**src/rtl/multicycle_control.sv**
```systemverilog
// ============================================================================
// Module   : multicycle_control
// Purpose  : Multicycle MIPS control FSM (fetch/decode/execute/memory/write-back)
//            with mem_ready handshake, ADDI, illegal-opcode flag and retire pulse.
//            Optional J instruction enabled by defining MC_JUMP_EN.
// Revision : 1.0  initial release
// ============================================================================
`default_nettype none

module multicycle_control #(
    parameter int ALUOP_W  = 2,
    parameter int OPCODE_W = 6
) (
    input  logic                clk,
    input  logic                reset,
    input  logic [OPCODE_W-1:0] Opcode,
    input  logic                mem_ready,
    output logic                PCWrite,
    output logic                PCWriteCond,
    output logic                IorD,
    output logic                MemRead,
    output logic                MemWrite,
    output logic                IRWrite,
    output logic                MemtoReg,
    output logic                RegDst,
    output logic                RegWrite,
    output logic                ALUSrcA,
    output logic [1:0]          ALUSrcB,
    output logic [ALUOP_W-1:0]  ALUOp,
    output logic [1:0]          PCSource,
    output logic                illegal,
    output logic                retire
);

    localparam logic [OPCODE_W-1:0] c_OP_RTYPE = OPCODE_W'(6'b000000);
    localparam logic [OPCODE_W-1:0] c_OP_LW    = OPCODE_W'(6'b100011);
    localparam logic [OPCODE_W-1:0] c_OP_SW    = OPCODE_W'(6'b101011);
    localparam logic [OPCODE_W-1:0] c_OP_BEQ   = OPCODE_W'(6'b000100);
    localparam logic [OPCODE_W-1:0] c_OP_ADDI  = OPCODE_W'(6'b001000);
`ifdef MC_JUMP_EN
    localparam logic [OPCODE_W-1:0] c_OP_J     = OPCODE_W'(6'b000010);
`endif

    localparam logic [ALUOP_W-1:0] c_ALUOP_ADD = ALUOP_W'(0);
    localparam logic [ALUOP_W-1:0] c_ALUOP_SUB = ALUOP_W'(1);
    localparam logic [ALUOP_W-1:0] c_ALUOP_R   = ALUOP_W'(2);

    typedef enum logic [3:0] {
        S_FETCH  = 4'd0,
        S_DECODE = 4'd1,
        S_MEMADR = 4'd2,
        S_MEMRD  = 4'd3,
        S_MEMWB  = 4'd4,
        S_MEMWR  = 4'd5,
        S_EXEC   = 4'd6,
        S_ALUWB  = 4'd7,
        S_BRANCH = 4'd8,
        S_ADDIEX = 4'd9,
`ifdef MC_JUMP_EN
        S_JUMP   = 4'd11,
`endif
        S_ADDIWB = 4'd10
    } state_t;

    state_t r_state;
    state_t w_next;
    logic   r_is_lw;

    // Opcode is only valid in DECODE, so the LW/SW choice is remembered here.
    always_ff @(posedge clk) begin
        if (reset) begin
            r_state <= S_FETCH;
            r_is_lw <= 1'b0;
        end else begin
            r_state <= w_next;
            if (r_state == S_DECODE) begin
                r_is_lw <= (Opcode == c_OP_LW);
            end
        end
    end

    always_comb begin
        w_next      = r_state;
        PCWrite     = 1'b0;
        PCWriteCond = 1'b0;
        IorD        = 1'b0;
        MemRead     = 1'b0;
        MemWrite    = 1'b0;
        IRWrite     = 1'b0;
        MemtoReg    = 1'b0;
        RegDst      = 1'b0;
        RegWrite    = 1'b0;
        ALUSrcA     = 1'b0;
        ALUSrcB     = 2'd0;
        ALUOp       = c_ALUOP_ADD;
        PCSource    = 2'd0;
        illegal     = 1'b0;
        retire      = 1'b0;

        case (r_state)
            S_FETCH: begin
                MemRead = 1'b1;
                ALUSrcB = 2'd1;
                IRWrite = mem_ready;
                PCWrite = mem_ready;
                if (mem_ready) w_next = S_DECODE;
            end
            S_DECODE: begin
                ALUSrcB = 2'd3;
                if (Opcode == c_OP_RTYPE)                        w_next = S_EXEC;
                else if (Opcode == c_OP_LW || Opcode == c_OP_SW) w_next = S_MEMADR;
                else if (Opcode == c_OP_BEQ)                     w_next = S_BRANCH;
                else if (Opcode == c_OP_ADDI)                    w_next = S_ADDIEX;
`ifdef MC_JUMP_EN
                else if (Opcode == c_OP_J)                       w_next = S_JUMP;
`endif
                else begin
                    illegal = 1'b1;
                    w_next  = S_FETCH;
                end
            end
            S_MEMADR: begin
                ALUSrcA = 1'b1;
                ALUSrcB = 2'd2;
                w_next  = r_is_lw ? S_MEMRD : S_MEMWR;
            end
            S_MEMRD: begin
                MemRead = 1'b1;
                IorD    = 1'b1;
                if (mem_ready) w_next = S_MEMWB;
            end
            S_MEMWB: begin
                RegWrite = 1'b1;
                MemtoReg = 1'b1;
                retire   = 1'b1;
                w_next   = S_FETCH;
            end
            S_MEMWR: begin
                MemWrite = 1'b1;
                IorD     = 1'b1;
                retire   = mem_ready;
                if (mem_ready) w_next = S_FETCH;
            end
            S_EXEC: begin
                ALUSrcA = 1'b1;
                ALUOp   = c_ALUOP_R;
                w_next  = S_ALUWB;
            end
            S_ALUWB: begin
                RegWrite = 1'b1;
                RegDst   = 1'b1;
                retire   = 1'b1;
                w_next   = S_FETCH;
            end
            S_BRANCH: begin
                ALUSrcA     = 1'b1;
                ALUOp       = c_ALUOP_SUB;
                PCWriteCond = 1'b1;
                PCSource    = 2'd1;
                retire      = 1'b1;
                w_next      = S_FETCH;
            end
            S_ADDIEX: begin
                ALUSrcA = 1'b1;
                ALUSrcB = 2'd2;
                w_next  = S_ADDIWB;
            end
            S_ADDIWB: begin
                RegWrite = 1'b1;
                retire   = 1'b1;
                w_next   = S_FETCH;
            end
`ifdef MC_JUMP_EN
            S_JUMP: begin
                PCWrite  = 1'b1;
                PCSource = 2'd2;
                retire   = 1'b1;
                w_next   = S_FETCH;
            end
`endif
            default: begin
                w_next = S_FETCH;
            end
        endcase

        // Reset blanks every output immediately, independent of the state register.
        if (reset) begin
            PCWrite     = 1'b0;
            PCWriteCond = 1'b0;
            IorD        = 1'b0;
            MemRead     = 1'b0;
            MemWrite    = 1'b0;
            IRWrite     = 1'b0;
            MemtoReg    = 1'b0;
            RegDst      = 1'b0;
            RegWrite    = 1'b0;
            ALUSrcA     = 1'b0;
            ALUSrcB     = 2'd0;
            ALUOp       = '0;
            PCSource    = 2'd0;
            illegal     = 1'b0;
            retire      = 1'b0;
        end
    end

endmodule

`default_nettype wire
```
**config.mk**
```make
export PLATFORM = asap7
export DESIGN_NAME = multicycle_control
export DESIGN_NICKNAME = d
export VERILOG_FILES = /design/src/rtl/multicycle_control.sv
export SDC_FILE = /design/constraint.sdc
export NUM_CORES = 1
export LEC_CHECK = 0
export ABC_AREA = 1
export BUFFER_PORTS_ARGS = -buffer_cell BUFx2_ASAP7_75t_R
export CORE_MARGIN = 1.5
export CORE_UTILIZATION = 39
export CORNER = WC
export CTS_CLUSTER_SIZE = 8
export DETAILED_ROUTE_END_ITERATION = 10
export PLACE_DENSITY = 0.72
export SLEW_MARGIN = 10
export SYNTH_ARGS = -nofsm -noshare
export SYNTH_HDL_FRONTEND = slang
export SYNTH_SLANG_ARGS = --single-unit
```
**constraint.sdc**
```tcl
# times in ps, capacitances in fF
create_clock -name clk -period 430 [get_ports clk]
set_input_delay 21.5 -clock clk [delete_from_list [all_inputs] [get_ports clk]]
set_output_delay 21.5 -clock clk [all_outputs]
set_load 0.5 [all_outputs]
```
==> flow_summary.toml, run 1 <==
[outcome]
status = "finished, final reports clean"

[critical_path]
critPathLaunchType = "flop"
crit_fanout = 4
endpoint_kind = "output pin"
required_ps = 409
cpPeakStageDelay_ps = 107
cp_cell_sequence = "INVx2 > NAND2x2 > INVx1 > AO22x1 > AOI21x1 > NAND2x2 > BUFx2"
crit_path_top_delay_cell = "DFFHQNx1"
path_common_cell = "NAND2x2"
worstPathArrival_ps = 386
critical_path_class = "flop to output pin"

[placement]
port_buffers = 25
place_congestion = 0.490
dp_cells = 156
dp_hpwl_um = 186
placed_area_um2 = 12.5
dp_slack_ps = 75.7

[timing]
setup_ws_ps = 22.2
max_slew.worst_pin.slew_ps = 144
min_period_over_period = 0.948
hold_violations = 0
skew_ps = 2.22
report.final.slew_viol_count = 0
rsz0062_at_grt = "no"
fin_setup_tns_ps = 0
slew_headroom = 0.550
fmax_ghz = 2.45
min_period_ps = 408
setup_viol = 0

[yosys]
synthArstFlopShare = 0
yosysTopAreaCell = "NOR2x1"
synth_warnings = 1
yosys.area_share.adder = 0
synthSimpleGateAreaFrac = 0.489
ys_ff_latch = 5
syn_inst = 100
syn_area_um2 = 10.0
synth_cell_type_count = 22
ys_seq_area_frac = 0.146
avgSynthCellArea_um2 = 0.100
synthDominantCellAreaShare = 0.166
synth_compound_area_frac = 0.221
synth_ff_type = "DFFHQNx1"
mappedNetlistNets = 109
synth.top_cells.by_area = "NOR2x1, DFFHQNx1, NAND2x1, AOI21x1, NAND2x2"
synth-xor-area-share = 0.0160
synth_comb_area_leader = "simple AND/OR/NAND/NOR gates"

[hold_path]
hold_class = "input port to flop"

[finish]
final_layout_size_suffix_gt1_frac = 0.440
multiInputGateArea_um2 = 7.28
area_growth_pct = 28.8
n_fill_cell = 159
fin_area_um2 = 12.9
nets = 135
final_util = 0.529
stdcell_count = 161
n_antenna_cell = 0
regArea_um2 = 1.47

[pwr]
irDropWorstVdd_mv = 1.22
power_per_cell_area_mw_per_mm2 = 3550
leakagePower_nw = 171

[clock_network]
clkSinkCount = 5
cts_tree = "done"
cts_buffer_depth = 2
cts-htree-levels = 1
clk_pin_slew_ps = 18
root_buffer = "BUFx2"
clock_latency_ps = 52
numCtsBuffers = 3

[die]
core_area_um2 = 24.4
start_util = 0.410
die_area_um2 = 65.1
die_h_um = 8.07
num_rows = 18
fp.dieW_um = 8.07
io_pins = 27

[route]
drtIter0Drc = 0
num_vias = 826
antenna_left = 0
drc_errors = 0
routed_wl_um = 209
firstDrtPassIters = 1
via_per_inst = 5.13
avgRoutedWirePerCell_um = 1.30

[global_route]
overflow = 0
grt_pass1_wl_um = 362
grt_max_degree = 13
grt_use_total = 0.0423
grt_pass1_vias = 847

[flow_run]
max-cap-violations = 0
[metrics by stage]
stage / power [mW] / hold WS [ps]
after CTS: 0.0462 / 17.0
after detailed placement: 0.0346 / 53.4
final: 0.0459 / 19.1
after global routing: 0.0481 / 16.8
after global placement: 0.0344 / 51.8
after floorplan: 0.0297 / 12.8
[flip-flops by register name, indices dropped and copies added, names as in the netlist]
name     flops
r_state      4
r_is_lw      1
[critical path: cells and delay by family, from the launching register on]
family / cells / cell delay [ps]
DFF: 1 / 107
buffers and inverters: 3 / 94
AOI/OAI and AO/OA: 2 / 82
and+or+nand+nor: 2 / 50
[Yosys cell counts, types with 2 or more instances]
master and count:
BUFx2 5, AND2x2 7, INVx1 10, AND3x1 5, DFFHQNx1 5, OA21x2 3, NAND2x2 5, AOI21x1 8
OAI21x1 3, NAND2x1 11, AO21x1 4, INVx3 2, INVx2 5, NOR2x1 19
[power by group]
part           internal [mW]  switching [mW]  total (mW)
clock network        0.00724         0.00429      0.0115
registers             0.0125         0.00147      0.0140
logic                0.00848          0.0117      0.0203
total                 0.0282          0.0174      0.0459
[worst paths after layout]
| kind | start | to | slack [ps] | depth (start not counted) |
|---|---|---|---|---|
| worst max-delay path | r_state[2]$_SDFFE_PP0P_ | retire | 22 | 7 |
| worst min-delay path | reset | r_state[1]$_SDFFE_PP0P_ | 19 | 3 |
| worst max register to register | r_state[2]$_SDFFE_PP0P_ | r_state[0]$_SDFFE_PP0P_ | 103 | 6 |
| worst min register to register | r_is_lw$_SDFFE_PP0P_ | r_is_lw$_SDFFE_PP0P_ | 115 | 2 |
[what timing repair did]
| item | 4_1_cts | 5_1_grt |
|---|---|---|
| setup buffers | 0 | 0 |
| hold buffers | 1 | 0 |
| endpoints found under the setup margin | 0 | 1 |
| endpoints found under the hold margin | 1 | 0 |
| resized for setup | 0 | 1 |
[cell type report]
cell class | count | share of cell area
multi-input cells | 72 | 0.564
flip-flops and latches | 5 | 0.114
clock buffers | 4 | 0.0226
inverters | 17 | 0.0678
tie cells | 1 | 0.00339
repair buffers | 26 | 0.147
well taps | 36 | 0.0814
[placed cells by master (no fill, tap or decap), types with 4 or more instances in the layout]
cell type and instances:
BUFx2 30, NOR2x1 19, NAND2x1 11, INVx1 10, AOI21x1 8, AND2x2 7
NAND2x2 5, INVx2 5, AND3x1 5, AO21x1 4, DFFHQNx1 4
[logic make-up after synthesis]
family / Yosys count
xor+xnor: 1
flops: 5
compound gates: 20
buf+inv: 22
simple gates: 51
other cells: 1
[metal layers]
layer / up-vias / global-route usage / routed length, um
M5: 0 / 0.0208 / 8
M6: 0 / 0 / 0
M4: 9 / 0.0260 / 22
M3: 37 / 0.0783 / 91
M7: - / 0 / 0
M1: 356 / - / -
M2: 424 / 0.0829 / 87
Power figures use the tool's default switching activity.
==> run 2, diff against run 1 <==
--- a/config.mk
+++ b/config.mk
@@ -13,6 +13,7 @@
 export CTS_CLUSTER_SIZE = 8
 export DETAILED_ROUTE_END_ITERATION = 10
 export PLACE_DENSITY = 0.72
+export SETUP_SLACK_MARGIN = 30.0
 export SLEW_MARGIN = 10
 export SYNTH_ARGS = -nofsm -noshare
 export SYNTH_HDL_FRONTEND = slang
==> flow_summary.toml, run 2 (synthesized netlist as in run 1, its figures left out) <==
[finish]
largest-register = "r_state"
nets = 149
n_antenna_cell = 0
final_cell_mix = "BUFx2, NOR2x1, INVx1, NAND2x1, AOI21x1"
multiInputGateArea_um2 = 7.45
largest_reg_flops = 4
n_fill_cell = 163
final_layout_size_suffix_gt1_frac = 0.518
final_common_cell = "BUFx2"
final_util = 0.583
area_growth_pct = 42.1
regArea_um2 = 1.46
reg_top3 = "r_state: 4 flops, r_is_lw: 1 flops"

[die]
fp.dieW_um = 8.07
io_pins = 27
num_rows = 18
die_h_um = 8.07
die_area_um2 = 65.1
start_util = 0.410
core_area_um2 = 24.4

[clock_network]
clock_latency_ps = 52
numCtsBuffers = 3
clk_pin_slew_ps = 18
cts-htree-levels = 1
clkSinkCount = 5
cts_tree = "done"
cts_buffer_depth = 2
root_buffer = "BUFx2"

[timing]
min_period_ps = 390
setup_viol = 0
rsz0062_at_grt = "yes"
fin_setup_tns_ps = 0
slew_headroom = 0.560
min_period_over_period = 0.906
skew_ps = 2.23
max_slew.worst_pin.slew_ps = 141
hold_violations = 0
report.final.slew_viol_count = 0
fmax_ghz = 2.57

[pwr]
irDropWorstVdd_mv = 1.38
leakagePower_nw = 199
power_per_cell_area_mw_per_mm2 = 3540

[global_route]
grt_use_total = 0.0432
grt_pass1_vias = 869
grt_max_degree = 13
grt_pass1_wl_um = 370
overflow = 0

[flow_run]
max-cap-violations = 0

[route]
drc_errors = 0
antenna_left = 0
drtIter0Drc = 4
top_layer = "M5"
routed_wl_um = 223
avgRoutedWirePerCell_um = 1.27
via_per_inst = 4.97
wl_m2_um = 86
firstDrtPassIters = 2
wl_m3_um = 104
route.m4.wl_um = 24
num_vias = 870

[placement]
dp_hpwl_um = 186
place_congestion = 0.490
port_buffers = 25

[hold_path]
hold_class = "input port to flop"

[critical_path]
path_common_cell = "INVx1"
worstPathArrival_ps = 368
path_buf_inv = 3
endpoint_kind = "output pin"
crit_fanout = 4
critical_path_class = "flop to output pin"
required_ps = 409
cpPeakStageDelay_ps = 110
crit_path_top_delay_cell = "DFFHQNx1"
critPathLaunchType = "flop"
cp_cell_sequence = "INVx1 > NAND2x1 > INVx1 > AO22x1 > AOI21x1 > NAND2x2 > BUFx3"
critPathTopFamily = "flip-flops"

[outcome]
status = "finished, final reports clean"
==> run 2: final cells by class <==
class                           instances  area share
Tap cell                               36      0.0738
Clock buffer                            4      0.0205
Inverter                               17      0.0635
Multi-Input combinational cell         72       0.524
Sequential cell                         5       0.102
Tie cell                                1     0.00307
Timing Repair Buffer                   40       0.213
==> run 2: worst reg2reg max path: stages, from the launching register on <==
cell,delay (ps)
DFFHQNx1,111
INVx3,36
NAND2x2,33
NOR2x1,22
BUFx2,35
OAI21x1,42
OAI21x1,27
AOI21x1,24
==> run 2: repair_timing <==
action | CTS | global route
endpoints found under the hold margin | 1 | 0
hold buffers | 1 | 0
setup buffers | 4 | 10
setup endpoints to repair | 3 | 4
resized for setup | 1 | 6
pin swaps | 0 | 6
==> run 2: per-layer routing <==
metal / up-vias / track usage
M7: - / 0
M6: 0 / 0
M5: 0 / 0.0208
M4: 9 / 0.0260
M3: 41 / 0.0820
M2: 436 / 0.0835
M1: 384 / -
==> run 2: path summary, 6_finish.rpt <==
kind	from	endpoint	slack, ps	depth (start not counted)
min reg2reg	r_is_lw$_SDFFE_PP0P_	r_is_lw$_SDFFE_PP0P_	115	2
max reg2reg	r_state[0]$_SDFFE_PP0P_	r_state[2]$_SDFFE_PP0P_	79	7
max	r_state[3]$_SDFFE_PP0P_	retire	40	7
min	reset	r_state[1]$_SDFFE_PP0P_	19	3
==> run 2: where the power goes <==
group          internal, mW  switching, mW  leakage (nW)
Combinational        0.0117         0.0131           182
Sequential           0.0125        0.00140          13.4
Clock               0.00724        0.00431          3.77
Total                0.0314         0.0188           199
==> run 2: through the flow <==
stage | std cells | total power [mW] | cell area [um^2] | hold slack [ps] | worst slack, ps
6_report | 175 | 0.0504 | 14.2 | 18.8 | 40.5
2_1_floorplan | 100 | 0.0297 | 10.0 | 12.8 | 120
3_3_place_gp | 156 | 0.0344 | 12.5 | 51.8 | 82.1
4_1_cts | 165 | 0.0474 | 13.3 | 17.0 | 34.2
3_5_place_dp | 156 | 0.0346 | 12.5 | 53.4 | 75.7
5_1_grt | 175 | 0.0527 | 14.2 | 16.7 | 24.0
==> run 3, diff against run 2 <==
--- a/config.mk
+++ b/config.mk
@@ -10,6 +10,7 @@
 export CORE_MARGIN = 1.5
 export CORE_UTILIZATION = 39
 export CORNER = WC
+export CTS_BUF_LIST = BUFx8_ASAP7_75t_R
 export CTS_CLUSTER_SIZE = 8
 export DETAILED_ROUTE_END_ITERATION = 10
 export PLACE_DENSITY = 0.72
==> flow_summary.toml, run 3 (synthesized netlist as in run 1, its figures left out) <==
[critical_path]
path_common_cell = "INVx1"
required_ps = 409
path_buf_inv = 3
endpoint_kind = "output pin"
critical_path_class = "flop to output pin"
crit_fanout = 4
cp_cell_sequence = "INVx1 > NAND2x1 > INVx1 > AO22x1 > AOI21x1 > NAND2x2 > BUFx3"
cpPeakStageDelay_ps = 108
crit_path_top_delay_cell = "DFFHQNx1"
worstPathArrival_ps = 375
critPathTopFamily = "flip-flops"
critPathLaunchType = "flop"

[placement]
port_buffers = 25
place_congestion = 0.490
dp_slack_ps = 75.7
dp_cells = 156
placed_area_um2 = 12.5
dp_hpwl_um = 186

[die]
die_area_um2 = 65.1
num_rows = 18
fp.dieW_um = 8.07
start_util = 0.410
die_h_um = 8.07
core_area_um2 = 24.4
io_pins = 27

[route]
via_per_inst = 4.99
antenna_left = 0
drtIter0Drc = 3
num_vias = 888
avgRoutedWirePerCell_um = 1.28
drc_errors = 0
routed_wl_um = 227
firstDrtPassIters = 2

[finish]
final_common_cell = "BUFx2"
final_layout_size_suffix_gt1_frac = 0.514
stdcell_count = 178
nets = 152
regArea_um2 = 1.46
area_growth_pct = 46.4
multiInputGateArea_um2 = 7.39
n_antenna_cell = 0
final_util = 0.601
n_fill_cell = 162
largest_reg_flops = 4
final_cell_mix = "BUFx2, NOR2x1, INVx1"
fin_area_um2 = 14.7
largest-register = "r_state"
reg_top3 = "r_state: 4 flops, r_is_lw: 1 flops"

[timing]
min_period_ps = 396
report.final.slew_viol_count = 0
fmax_ghz = 2.52
setup_ws_ps = 33.7
slew_headroom = 0.554
min_period_over_period = 0.922
rsz0062_at_grt = "yes"
hold_violations = 0
timing.hold.ws_ps = 13.7
skew_ps = 0.854
setup_viol = 0
max_slew.worst_pin.slew_ps = 143
fin_setup_tns_ps = 0

[pwr]
irDropWorstVdd_mv = 1.94
leakagePower_nw = 209
power_per_cell_area_mw_per_mm2 = 4320
total_power_mw = 0.0633

[clock_network]
cts_buffer_depth = 2
clk_pin_slew_ps = 14
cts-htree-levels = 1
cts_tree = "done"
root_buffer = "BUFx8"
numCtsBuffers = 3
clock_latency_ps = 58
clkSinkCount = 5

[flow_run]
max-cap-violations = 0

[global_route]
grt_pass1_vias = 869
m2_usage = 0.0829
grt_use_total = 0.0437
overflow = 0
grt_use_m3 = 0.0816
grt.m4_usage = 0.0260
grt_pass1_wl_um = 370
busiest_layer = "M2"
grt_max_degree = 13

[outcome]
status = "finished, final reports clean"

[hold_path]
hold_class = "input port to flop"
[run 3: worst register-to-register path: cells and delay by family (launching register included)]
kind,cells,stage delay (ps)
and+or+nand+nor,2,55
AOI/OAI and AO/OA,3,93
buffers and inverters,2,71
DFF,1,109
[run 3: what timing repair did]
item / 4_1_cts / 5_1_grt
setup buffers: 4 / 13
resized for setup: 1 / 5
hold buffers: 1 / 0
pin swaps: 0 / 6
endpoints found under the setup margin: 3 / 4
hold endpoints to repair: 1 / 0
[run 3: power breakdown]
| part | switching, mW | total, mW | leakage, nW | internal, mW |
|---|---|---|---|---|
| sequential | 0.00138 | 0.0139 | 13.4 | 0.0125 |
| combinational | 0.0132 | 0.0256 | 185 | 0.0122 |
| clock | 0.00502 | 0.0238 | 10.3 | 0.0187 |
[run 3: final timing paths]
path	from	slack, ps	cells after the start	end
setup / recovery	r_state[3]$_SDFFE_PP0P_	34	7	retire
hold / removal	reset	14	3	r_state[1]$_SDFFE_PP0P_
setup reg to reg	r_state[0]$_SDFFE_PP0P_	80	7	r_state[2]$_SDFFE_PP0P_
hold reg to reg	r_is_lw$_SDFFE_PP0P_	114	2	r_is_lw$_SDFFE_PP0P_
[run 3: cell type report]
cell class / count / share of cell area
inverter: 17 / 0.0616
multi-input combinational: 72 / 0.504
tie: 1 / 0.00298
clock buffer: 3 / 0.0358
clock inverter: 1 / 0.00298
tap: 36 / 0.0716
sequential: 5 / 0.0994
timing repair buffer: 43 / 0.222
[run 3: layer usage]
metal,up-vias,wire [um]
M7,-,0
M6,0,0
M5,0,9
M4,9,28
M3,45,104
M2,444,85
M1,390,-
